===== src/rtl/conv_encoder_sequencer.sv =====
// Frame controller for the 802.11a rate-1/2 K=7 convolutional encoder: paces data bits,
// appends the zero tail, and punctures the serial coded stream to 1/2, 2/3 or 3/4.
module conv_encoder_sequencer #(
  parameter int LEN_W     = 16,
  parameter int TAIL_BITS = 6
) (
  input  logic             Clock,
  input  logic             Reset,
  input  logic             Start,
  input  logic [1:0]       Rate,
  input  logic [LEN_W-1:0] NumBits,
  input  logic             InData,
  input  logic             InValid,
  output logic             InReady,
  output logic             EncInput,
  output logic             EncClear,
  input  logic             EncOutput,
  output logic             OutData,
  output logic             OutValid,
  output logic             Busy,
  output logic             Done,
  output logic             Error
);

  localparam int TAIL_W = $clog2(TAIL_BITS + 1);

  typedef enum logic [1:0] {IDLE, LOAD, DATA, TAIL} state_t;

  state_t             state_q, state_d;
  logic               phase_q, phase_d;
  logic [1:0]         rate_q, rate_d;
  logic [LEN_W-1:0]   remaining_q, remaining_d;
  logic [1:0]         pi_q, pi_d;
  logic [TAIL_W-1:0]  tail_q, tail_d;
  logic               cur_bit_q, cur_bit_d;
  logic               enc_clear_q, enc_clear_d;
  logic               out_data_q, out_data_d;
  logic               out_valid_q, out_valid_d;
  logic               busy_q, busy_d;
  logic               done_q, done_d;
  logic               error_q, error_d;

  // Whether the coded bit at (pattern position, phase) survives puncturing.
  function automatic logic keep_bit(input logic [1:0] rate, input logic [1:0] pi,
                                    input logic phase);
    logic k;
    case (rate)
      2'b01:   k = (pi == 2'd0) || !phase;
      2'b10:   k = (pi == 2'd0) || ((pi == 2'd1) && !phase) || ((pi == 2'd2) && phase);
      default: k = 1'b1;
    endcase
    return k;
  endfunction

  function automatic logic [1:0] next_pi(input logic [1:0] rate, input logic [1:0] pi);
    logic [1:0] nxt;
    case (rate)
      2'b01:   nxt = (pi == 2'd0) ? 2'd1 : 2'd0;
      2'b10:   nxt = (pi == 2'd2) ? 2'd0 : pi + 2'd1;
      default: nxt = 2'd0;
    endcase
    return nxt;
  endfunction

  always_comb begin
    state_d     = state_q;
    rate_d      = rate_q;
    remaining_d = remaining_q;
    pi_d        = pi_q;
    tail_d      = tail_q;
    cur_bit_d   = cur_bit_q;
    error_d     = 1'b0;
    done_d      = 1'b0;
    out_valid_d = 1'b0;
    InReady     = 1'b0;
    EncInput    = 1'b0;
    // Phase tracks the encoder: held at 0 while it is cleared, toggling once running.
    phase_d     = (state_q == DATA || state_q == TAIL) ? ~phase_q : 1'b0;

    case (state_q)
      IDLE: begin
        if (Start) begin
          rate_d      = Rate;
          remaining_d = NumBits;
          pi_d        = 2'd0;
          state_d     = LOAD;
        end
      end
      LOAD: begin
        if (remaining_q == '0) begin
          tail_d  = TAIL_W'(TAIL_BITS);
          state_d = TAIL;
        end else begin
          InReady = 1'b1;
          if (InValid) begin
            cur_bit_d   = InData;
            remaining_d = remaining_q - LEN_W'(1);
            state_d     = DATA;
          end
        end
      end
      DATA: begin
        EncInput    = cur_bit_q;
        out_valid_d = keep_bit(rate_q, pi_q, phase_q);
        if (phase_q) begin
          pi_d = next_pi(rate_q, pi_q);
          if (remaining_q == '0) begin
            tail_d  = TAIL_W'(TAIL_BITS);
            state_d = TAIL;
          end else begin
            InReady = 1'b1;
            if (InValid) begin
              cur_bit_d   = InData;
              remaining_d = remaining_q - LEN_W'(1);
            end else begin
              error_d = 1'b1;
              state_d = IDLE;
            end
          end
        end
      end
      TAIL: begin
        out_valid_d = keep_bit(rate_q, pi_q, phase_q);
        if (phase_q) begin
          pi_d = next_pi(rate_q, pi_q);
          if (tail_q == TAIL_W'(1)) begin
            done_d  = 1'b1;
            state_d = IDLE;
          end else begin
            tail_d = tail_q - TAIL_W'(1);
          end
        end
      end
      default: state_d = IDLE;
    endcase

    enc_clear_d = (state_d == IDLE) || (state_d == LOAD);
    busy_d      = (state_d != IDLE) || done_d;
    out_data_d  = EncOutput;
  end

  always_ff @(posedge Clock or posedge Reset) begin
    if (Reset) begin
      state_q     <= IDLE;
      phase_q     <= 1'b0;
      enc_clear_q <= 1'b1;
      out_data_q  <= 1'b0;
      out_valid_q <= 1'b0;
      busy_q      <= 1'b0;
      done_q      <= 1'b0;
      error_q     <= 1'b0;
    end else begin
      state_q     <= state_d;
      phase_q     <= phase_d;
      enc_clear_q <= enc_clear_d;
      out_data_q  <= out_data_d;
      out_valid_q <= out_valid_d;
      busy_q      <= busy_d;
      done_q      <= done_d;
      error_q     <= error_d;
    end
  end

  // Frame parameters and counters are always reloaded before use, so they carry no reset.
  always_ff @(posedge Clock) begin
    rate_q      <= rate_d;
    remaining_q <= remaining_d;
    pi_q        <= pi_d;
    tail_q      <= tail_d;
    cur_bit_q   <= cur_bit_d;
  end

  assign EncClear = enc_clear_q;
  assign OutData  = out_data_q;
  assign OutValid = out_valid_q;
  assign Busy     = busy_q;
  assign Done     = done_q;
  assign Error    = error_q;

endmodule


===== config.mk =====
export PLATFORM = ihp-sg13g2
export DESIGN_NAME = conv_encoder_sequencer
export DESIGN_NICKNAME = d
export VERILOG_FILES = /design/src/rtl/conv_encoder_sequencer.sv
export SDC_FILE = /design/constraint.sdc
export NUM_CORES = 1
export LEC_CHECK = 0
export ABC_AREA = 0
export BUFFER_PORTS_ARGS = -buffer_cell sg13g2_buf_4
export CAP_MARGIN = 5
export CORE_UTILIZATION = 57
export DETAILED_ROUTE_END_ITERATION = 7
export GPL_TIMING_DRIVEN = 0
export PLACE_DENSITY = 0.81
export SYNTH_ARGS = -nofsm -noshare
export SYNTH_HDL_FRONTEND = slang
export SYNTH_SLANG_ARGS = --single-unit

===== constraint.sdc =====
create_clock -name Clock -period 1.65 [get_ports Clock]
set_input_delay 0.2475 -clock Clock [delete_from_list [all_inputs] [get_ports Clock]]
set_output_delay 0.2475 -clock Clock [all_outputs]
set_load 0.1 [all_outputs]

==> summary.txt, run 1 <==
Clock tree
  – CTS buffer count: 9
  – Clk sinks: 33
  – Clock Latency Late Sink: 0.22 ns
  – TritonCTS clock tree: built
  – Max Root-Sink Buffers: 2
  – Cts hold-fix bufs: 0
  – CTS Root Cell: buf_4
  – Clock transition at the registers of the reported paths: about 0.04 ns
  – CTS H-tree lvls: 3

Floorplan
  – Starting Density: 59.5%
  – Die ar.: 12900 um2
  – Die Span Y: 114 um
  – # Taps: 0
  – I/O pin cnt: 32
  – Site row count: 20
  – CORE AREA: 5910 um2
  – Die X: 114 um

Critical path
  – Cell family with most CP delay: buffers and inverters
  – R2r startpoint: remaining_q[0]$_DFFE_PP_
  – CP Capture Type: flop
  – Data arrival time of the worst path: 1.62 ns
  – Slowest CP cell: dfrbpq_2
  – Critical path class: flop to flop
  – Max incr delay on CP: between 0.2 and 0.25 ns
  – Critical-path maximum fanout: 8
  – CP cell instances: nor3_2 > buf_4 > and4_1 > buf_2 > a221oi_1 > buf_2 > buf_2 > buf_2 > o21ai_1 > a22oi_1
  – Buf/Inv on CP: 5
  – Startpoint types: flop
  – CP startpoint: remaining_q[0]$_DFFE_PP_
  – Most frequent CP cell: buf_2
  – Worst Path Required: 1.75 ns

STA
  – Worst Slack Setup Final: 0.125 ns
  – Final setup fails: 0
  – Rel. slew slack: about 90%
  – Slew Limit Fails: 0
  – Final Hold Fails: 0
  – Max Clk Rate: about 660 MHz
  – Slew @ Worst Pin: 0.255 ns
  – RSZ-0062 raised after global routing: no
  – Setup skew after layout: 0.00759 ns
  – Max-fanout violation count: 0
  – Tmin final: 1.53 ns
  – Ratio of final minimum period to clock period: 92.4%

Finish
  – Final nets: 349
  – Area Growth Syn to Fin: 28.2%
  – Final cell area excluding filler cells: around 4500 um2
  – Diodes inserted: 0
  – Most frequent cells in the layout: buf_4 (43), o21ai_1 (35), dfrbpq_1 (32), buf_1 (25), tiehi (24)
  – Layout cell share with drive strength beyond 1: 17.9%
  – Util after Layout: 76.3%
  – Most common cell after layout, fill and taps aside: buf_4

Place
  – Cell Area, Placed: 4230 um2
  – Half-perimeter wire length after placement: around 5.6 mm
  – Pre-CTS setup slack: -0.250 ns
  – PortBufs: 31
  – GPL Wtd Cong: between 0.4 and 0.5

Synth
  – Top post-synthesis cells by area: dfrbpq_1 (46%), o21ai_1 (9.0%), a22oi_1 (4.3%)
  – Yosys cell types: 30
  – Yosys top cell area share: a little under half
  – Cell taking the most area after synthesis: dfrbpq_1
  – Yosys reg bits: 33
  – Warnings, synthesis: 1
  – Top_reg_cell synth: dfrbpq_1
  – Post-Syn Area: between 3000 and 4000 um2
  – Avg Cell Area, Syn: between 10 and 15 um2
  – Post-synthesis cell count: around 240
  – Sequential element share of the synthesized area: a little under half

Global route
  – Total congestion overflow: 0
  – Global-route wire length before repair: about 12 mm
  – Pin count of the biggest net entering global routing: 9
  – Vias in the first global route: 1908
  – Total GRT Usage: 8.30%
  – Initial antenna violation count: 0

Drt
  – DR vias/cell: 6.15
  – Via count: 2028
  – Drt total wl: 7.41 mm
  – DRC: 0
  – Routed Antenna Nets: 0
  – Drt first pass iters: 4
  – First DRT Iteration DRCs: between 200 and 250
  – Wire per inst: 22.5 um

Flow run
  – # Max-Cap Violations: 0

Worst hold path
  – Tightest Hold Check Type: primary input to flop
  – Min-delay src: EncOutput

Power
  – Pwr/cell area: between 800 and 900 nW/um2
  – Pleak: 0.115 uW
  – IR drop worst, VDD: 0.0108 V

Status
  – Status: finished, final reports clean
-- worst reg2reg max path, stage by stage (launching register included) --
cell      delay, ns
dfrbpq_2       0.22
nor3_2         0.12
buf_4          0.14
and4_1         0.14
buf_2          0.11
a221oi_1       0.09
buf_2          0.15
buf_2          0.11
buf_2          0.12
o21ai_1        0.12
a22oi_1        0.08
-- cell usage after synthesis (2+ instances only) --
library cell / number
or3_1: 2
nor2_1: 17
and2_1: 6
nand2_1: 19
buf_2: 3
nand2b_1: 8
nor4_1: 5
nand4_1: 8
nand3b_1: 3
nand3_1: 12
a21oi_1: 6
nor3_1: 9
or4_1: 2
dfrbpq_1: 33
inv_1: 16
o21ai_1: 35
a21o_1: 3
buf_1: 11
a221oi_1: 7
a22oi_1: 14
nor2b_1: 7
mux2_1: 4
-- per-stage QoR --
step / std cells / hold slack [ns] / TNS [ns] / total power (uW)
2_1_floorplan: 261 / 0.277 / 0 / 2860
3_3_place_gp: 292 / 0.296 / 0 / 3220
3_5_place_dp: 305 / 0.306 / -1.46 / 3340
4_1_cts: 322 / 0.106 / 0 / 3780
5_1_grt: 330 / 0.0871 / 0 / 4130
6_report: 330 / 0.116 / 0 / 3880
-- worst paths after layout --
| path | slack, ns | end | depth (start not counted) |
|---|---|---|---|
| max in group asynchronous | 1.14 | Busy$_DFF_PP0_ | 3 |
| min in group asynchronous | 0.24 | state_q[1]$_DFF_PP0_ | 2 |
| worst min register to register | 0.32 | cur_bit_q$_DFFE_PP_ | 1 |
| worst min-delay path | 0.12 | OutData$_DFF_PP0_ | 1 |
| worst max register to register | 0.12 | remaining_q[12]$_DFFE_PP_ | 10 |
| worst max-delay path | 0.12 | remaining_q[12]$_DFFE_PP_ | 10 |
-- kinds of logic after synthesis --
logic type / after synthesis / synth area share, %
other cells: 1 / 0.206
flops: 33 / 45.9
compound gates: 65 / 18.8
simple gates: 103 / 26.6
xor+xnor: 1 / 0.412
mux: 4 / 2.06
buf+inv: 31 / 5.93
-- repair_timing --
action                     4_1_cts  5_1_grt
setup buffers                    1        9
gates resized for setup          5        8
setup endpoints to repair       11       14
pin swaps                        1        3
-- layer usage --
metal	wire length [um]	global-route usage, %	share of wire, %	vias up
Metal5	0	0	0	-
Metal4	630	0.525	8.5	0
Metal3	3030	11.8	41	93
Metal2	3750	22.2	51	905
Metal1	-	-	-	1030
-- flip-flops by register name, summed over array words and instances, names as in the netlist --
register,count
pi_q,2
phase_q,1
OutValid,1
Error,1
Done,1
remaining_q,16
cur_bit_q,1
state_q,2
Busy,1
OutData,1
rate_q,2
tail_q,3
EncClear,1
-- where the power goes --
group          switching (uW)  total [uW]  internal (uW)
Sequential                201        1760           1560
Combinational            1030        1700            668
Clock                     202         414            212
Total                    1440        3880           2440
-- layout make-up --
cell class	instances	area, um2
plain buffers	14	122
fillers	273	1400
clock buffers	9	131
inverters	16	87.1
clock inverters	7	38.1
multi-input cells	173	1710
tie cells	24	174
flip-flops and latches	33	1620
repair buffers	54	635
(Power assumes the default switching activity.)
==> inputs of run 2 (changes only) <==
--- a/config.mk
+++ b/config.mk
@@ -8,10 +8,9 @@
 export ABC_AREA = 0
 export BUFFER_PORTS_ARGS = -buffer_cell sg13g2_buf_4
 export CAP_MARGIN = 5
-export CORE_UTILIZATION = 57
+export CORE_UTILIZATION = 40
 export DETAILED_ROUTE_END_ITERATION = 7
 export GPL_TIMING_DRIVEN = 0
-export PLACE_DENSITY = 0.81
 export SYNTH_ARGS = -nofsm -noshare
 export SYNTH_HDL_FRONTEND = slang
 export SYNTH_SLANG_ARGS = --single-unit
==> run 2 against run 1 <==
Register-to-register slack worse by 0.04 ns. Clock skew down 0.0017 ns. Largest cell class unchanged. Routed wire length shrank 1.1%. Die area rose by 29%. Clock-buffer cell count stayed put.
==> summary.txt, run 2 (synthesis results as in run 1) <==
Critical path
  – CP startpoint: remaining_q[2]$_DFFE_PP_
  – R2r startpoint: remaining_q[2]$_DFFE_PP_
  – Worst Path Required: around 1.7 ns
  – Reg2reg path depth: 9
  – Critical-path maximum fanout: 8
  – Reg2reg setup slack: 0.09 ns
  – Startpoint types: flop
  – Critical path class: flop to flop
  – Data arrival time of the worst path: 1.65 ns
  – Setup crit end: remaining_q[2]$_DFFE_PP_
  – R2R Path End: remaining_q[2]$_DFFE_PP_
  – CP Capture Type: flop

Clock tree
  – CTS buffer count: 9
  – TritonCTS clock tree: built
  – Max Root-Sink Buffers: 2
  – Clk sinks: 33
  – Cts hold-fix bufs: 0
  – Clock Latency Late Sink: 0.23 ns
  – Clock transition at the registers of the reported paths: 0.05 ns
  – CTS H-tree lvls: 3
  – CTS Root Cell: buf_4

Drt
  – Wire per inst: 22.3 um
  – DRC: 0
  – Routed Antenna Nets: 0
  – Via count: 1949
  – DR vias/cell: 5.94
  – Drt total wl: 7.33 mm
  – Drt first pass iters: 4
  – First DRT Iteration DRCs: between 100 and 150

STA
  – Ratio of final minimum period to clock period: 94.7%
  – Rel. slew slack: around nine tenths
  – Final Hold Fails: 0
  – Final setup fails: 0
  – Tmin final: 1.56 ns
  – Slew @ Worst Pin: 0.260 ns
  – Max Clk Rate: roughly 640 MHz
  – Max-fanout violation count: 0
  – Setup skew after layout: 0.00586 ns
  – Worst Slack Setup Final: 0.0868 ns
  – Slew Limit Fails: 0

Global route
  – Initial antenna violation count: 0
  – Total GRT Usage: around 6.4%
  – Global-route wire length before repair: 11.7 mm
  – Total congestion overflow: 0
  – Pin count of the biggest net entering global routing: 9
  – Vias in the first global route: slightly below 2000

Power
  – Pint: 2440 uW
  – IR drop worst, VDD: 0.00961 V
  – Clock share of power: 11.1%
  – Psw: 1450 uW
  – Sequential group share of total power: a little under half
  – Comb pwr share: a little over two fifths
  – Pwr/cell area: 863 nW/um2
  – Pleak: 0.261 uW
  – Switch share: roughly 37%

Finish
  – Layout cell share with drive strength beyond 1: between 15 and 20%
  – Biggest regs: remaining_q x16, tail_q x3
  – Most common cell after layout, fill and taps aside: buf_4
  – Largest Register: remaining_q
  – Diodes inserted: 0
  – Util after Layout: 53.4%
  – Final nets: 347
  – Area Growth Syn to Fin: 28.1%
  – Max reg flops: 16
  – Most frequent cells in the layout: buf_4 (42), o21ai_1 (35), dfrbpq_1 (32), tiehi (24)

Floorplan
  – I/O pin cnt: 32
  – # Taps: 0
  – Site row count: 24
  – Starting Density: 41.7%
  – Die ar.: about 17000 um2
  – CORE AREA: 8450 um2
  – Die X: 129 um
  – Die Span Y: 129 um

Place
  – Half-perimeter wire length after placement: 5.47 mm
  – GPL Wtd Cong: 0.472
  – Pre-CTS setup slack: -0.168 ns
  – PortBufs: 31

Worst hold path
  – Hold path depth: 1
  – Tightest Hold Check Type: primary input to flop

Status
  – Status: finished, final reports clean

Flow run
  – # Max-Cap Violations: 0
## run 2: cell types whose count changed in the layout (fill, tap and decap cells not counted), sizes merged
cell,previous run,this run
buf,77,75
## run 2: worst max-delay path: stages, from the launching register on
cell	delay (ns)
dfrbpq_1	0.22
nor3_2	0.15
buf_8	0.12
nand4_1	0.18
o21ai_1	0.14
buf_4	0.15
nand2_2	0.07
buf_4	0.10
buf_2	0.13
a221oi_1	0.15
## run 2: cell type report
| type | count | area [um2] |
|---|---|---|
| fill | 525 | 3940 |
| multi-input combinational | 173 | 1710 |
| sequential | 33 | 1620 |
| timing repair buffer | 52 | 630 |
| tie | 24 | 174 |
| clock buffer | 9 | 131 |
| buffer | 14 | 122 |
| inverter | 16 | 87.1 |
| clock inverter | 7 | 38.1 |
## run 2: through the flow
step / std cells / hold WS, ns / instance area (um2) / TNS (ns) / total power (uW)
final: 328 / 0.108 / 4510 / 0 / 3890
after global routing: 328 / 0.0811 / 4510 / -0.00456 / 4130
after CTS: 322 / 0.0998 / 4410 / 0 / 3780
after detailed placement: 305 / 0.300 / 4230 / -0.981 / 3350
after global placement: 292 / 0.291 / 4140 / -0.0266 / 3260
after floorplan: 261 / 0.277 / 3690 / 0 / 2860
## run 2: power by group through the flow
stage                     clock network (uW)  registers [uW]  logic (uW)
final                                    431            1750        1710
after global routing                     470            1790        1880
after CTS                                434            1740        1610
after detailed placement                   0            1750        1600
after global placement                     0            1740        1510
after floorplan                            0            1790        1060
## run 2: layer usage
metal   routed length [um]  vias to the layer above  track usage [%]
Metal1                   -                     1028                -
Metal2                3930                      884             16.5
Metal3                3240                       37             9.86
Metal4                 159                        0                0
Metal5                   0                        -                0
## run 2: how the worst min path moves through the flow
stage	from	endpoint	slack (ns)
after floorplan	remaining_q[7]$_DFFE_PP_	remaining_q[7]$_DFFE_PP_	0.28
after global placement	remaining_q[7]$_DFFE_PP_	remaining_q[7]$_DFFE_PP_	0.29
after detailed placement	remaining_q[7]$_DFFE_PP_	remaining_q[7]$_DFFE_PP_	0.30
after CTS	EncOutput	OutData$_DFF_PP0_	0.1
after global routing	EncOutput	OutData$_DFF_PP0_	0.08
final	EncOutput	OutData$_DFF_PP0_	0.11
## run 2: timing repair
item,CTS,global route
setup endpoints to repair,12,15
gates resized for setup,2,12
setup buffers,1,7
endpoints found under the hold margin,0,0
pin swaps,0,3
==> inputs of run 3 (changes only) <==
--- a/config.mk
+++ b/config.mk
@@ -11,6 +11,7 @@
 export CORE_UTILIZATION = 40
 export DETAILED_ROUTE_END_ITERATION = 7
 export GPL_TIMING_DRIVEN = 0
+export PLACE_DENSITY = 0.66
 export SYNTH_ARGS = -nofsm -noshare
 export SYNTH_HDL_FRONTEND = slang
 export SYNTH_SLANG_ARGS = --single-unit
==> constraint.sdc (replaced) <==
create_clock -name Clock -period 1.4 [get_ports Clock]
set_input_delay 0.21 -clock Clock [delete_from_list [all_inputs] [get_ports Clock]]
set_output_delay 0.21 -clock Clock [all_outputs]
set_load 0.1 [all_outputs]
==> run 3 against run 2 <==
Clock skew increased by 0.0021 ns. Largest power group is now combinational cells. Clock-buffer cell count unchanged. First-iteration DRC count increased by 36%. Register-to-register slack got worse by 0.07 ns. Maximum frequency increased by 13%. Hold slack got worse by 0.039 ns. Flip-flop and latch count unchanged. Global-route usage increased by 0.41 points. Final area increased by 8.6%.
==> summary.txt, run 3 (synthesis results as in run 1) <==
Critical path
  – CP Capture Type: flop
  – Worst Path Required: 1.49 ns
  – Data arrival time of the worst path: 1.47 ns
  – Critical-path maximum fanout: 8
  – Critical path class: flop to flop
  – Reg2reg setup slack: 0.02 ns
  – Startpoint types: flop

Floorplan
  – I/O pin cnt: 32
  – CORE AREA: approximately 8400 um2
  – Site row count: 24
  – # Taps: 0
  – Die X: 129 um
  – Starting Density: 41.7%
  – Die ar.: 16600 um2
  – Die Span Y: 129 um

STA
  – Worst Slack Setup Final: 0.0185 ns
  – Final setup fails: 0
  – Max Clk Rate: roughly 720 MHz
  – Slew @ Worst Pin: 0.333 ns
  – Slew Limit Fails: 0
  – Setup skew after layout: 0.00792 ns
  – Rel. slew slack: 86.7%
  – Final Hold Fails: 0
  – RSZ-0062 raised after global routing: yes
  – Ratio of final minimum period to clock period: 98.7%
  – Tmin final: 1.38 ns
  – Max-fanout violation count: 0

Drt
  – Via count: 2081
  – DR vias/cell: roughly 5.8
  – Drt first pass iters: 4
  – DRC: 0
  – Wire per inst: 22.0 um
  – Routed Antenna Nets: 0
  – Drt total wl: 7.87 mm
  – First DRT Iteration DRCs: 202

Status
  – Status: finished, final reports clean

Clock tree
  – CTS H-tree lvls: 3
  – Cts hold-fix bufs: 0
  – Clock Latency Late Sink: 0.23 ns
  – Clk sinks: 33
  – CTS Root Cell: buf_4
  – CTS buffer count: 9
  – TritonCTS clock tree: built
  – Clock transition at the registers of the reported paths: 0.04 ns
  – Max Root-Sink Buffers: 2

Place
  – PortBufs: 31
  – GPL Wtd Cong: 0.487
  – Half-perimeter wire length after placement: between 5 and 6 mm
  – Pre-CTS setup slack: -0.414 ns

Power
  – Pleak: 0.250 uW
  – IR drop worst, VDD: about 0.0093 V
  – Pwr/cell area: 991 nW/um2

Global route
  – Initial antenna violation count: 0
  – Vias in the first global route: 2015
  – GR Metal2 Demand/Resource: 18.2%
  – Total congestion overflow: 0
  – Global-route Metal3 utilization: 9.94%
  – Pin count of the biggest net entering global routing: 9
  – Busiest grt layer: Metal2
  – Global-route wire length before repair: 12.2 mm
  – GRT Metal4 Usage: 0%
  – Total GRT Usage: between 6 and 7%

Finish
  – Biggest regs: remaining_q x16, tail_q x3
  – Area Growth Syn to Fin: 39.2%
  – Largest Register: remaining_q
  – Most common cell after layout, fill and taps aside: buf_1
  – Most frequent cells in the layout: buf_1 (44), buf_4 (43), o21ai_1 (35), dfrbpq_1 (24), tiehi (24)
  – Util after Layout: 58.0%
  – Diodes inserted: 0
  – Final nets: 377
  – Layout cell share with drive strength beyond 1: a little under a quarter
  – Max reg flops: 16

Flow run
  – # Max-Cap Violations: 0

Worst hold path
  – Tightest Hold Check Type: primary input to flop
## run 3: cell count changes in the layout (fill, tap and decap cells not counted), moves of 2 or more
cell      before  now
buf_1         23   44
buf_2          9   11
buf_8          1    6
dfrbpq_1      32   24
dfrbpq_2       1    9
nor2b_1        7    5
nor2b_2        0    2
## run 3: cell type report
type                            instances  area, um2
Sequential cell                        33       1630
Tie cell                               24        174
Timing Repair Buffer                   82        947
Buffer                                 14        152
Inverter                               16       87.1
Clock inverter                          7       38.1
Clock buffer                            9        131
Fill cell                             484       3550
Multi-Input combinational cell        173       1740
## run 3: path summary, 6_finish.rpt
| path | start | depth (start not counted) | endpoint |
|---|---|---|---|
| hold reg to reg | remaining_q[7]$_DFFE_PP_ | 2 | remaining_q[7]$_DFFE_PP_ |
| hold / removal | EncOutput | 1 | OutData$_DFF_PP0_ |
| setup reg to reg | remaining_q[0]$_DFFE_PP_ | 10 | remaining_q[2]$_DFFE_PP_ |
| min in group asynchronous | Reset | 2 | state_q[1]$_DFF_PP0_ |
| max in group asynchronous | Reset | 3 | Error$_DFF_PP0_ |
| setup / recovery | remaining_q[0]$_DFFE_PP_ | 10 | remaining_q[2]$_DFFE_PP_ |
## run 3: power by group
group	internal, uW	switching, uW	total [uW]
sequential	1860	211	2070
clock	250	245	495
combinational	996	1300	2290
total	3100	1750	4860
## run 3: timing repair
| item | 4_1_cts | 5_1_grt |
|---|---|---|
| setup buffers | 28 | 13 |
| endpoints found under the hold margin | 0 | 0 |
| endpoints found under the setup margin | 25 | 27 |
| resized for setup | 30 | 21 |
| pin swaps | 10 | 14 |
| gates cloned | 0 | 0 |
## run 3: layer usage
layer / wire length (um) / share of wire (%) / vias up
Metal5: 19 / 0.24 / -
Metal1: - / - / 1092
Metal3: 3330 / 42 / 85
Metal4: 454 / 5.8 / 2
Metal2: 4060 / 52 / 902
## run 3: metrics by stage
| stage | hold slack [ns] | std cells | setup TNS, ns | total power [uW] | area (um2) |
|---|---|---|---|---|---|
| floorplan | 0.242 | 261 | 0 | 3370 | 3690 |
| global placement | 0.293 | 292 | -3.04 | 3830 | 4140 |
| detailed placement | 0.296 | 305 | -5.21 | 3940 | 4230 |
| CTS | 0.0580 | 348 | 0 | 4670 | 4730 |
| global route | 0.0355 | 358 | -0.184 | 5160 | 4900 |
| finish | 0.0690 | 358 | 0 | 4860 | 4900 |
## run 3: worst max-delay path: stages, from the launching register on
cell	delay, ns
dfrbpq_2	0.19
nor3_2	0.13
buf_8	0.10
nand4_1	0.14
buf_1	0.11
o21ai_1	0.10
buf_4	0.12
nand2_2	0.07
buf_8	0.09
buf_16	0.08
a221oi_1	0.12
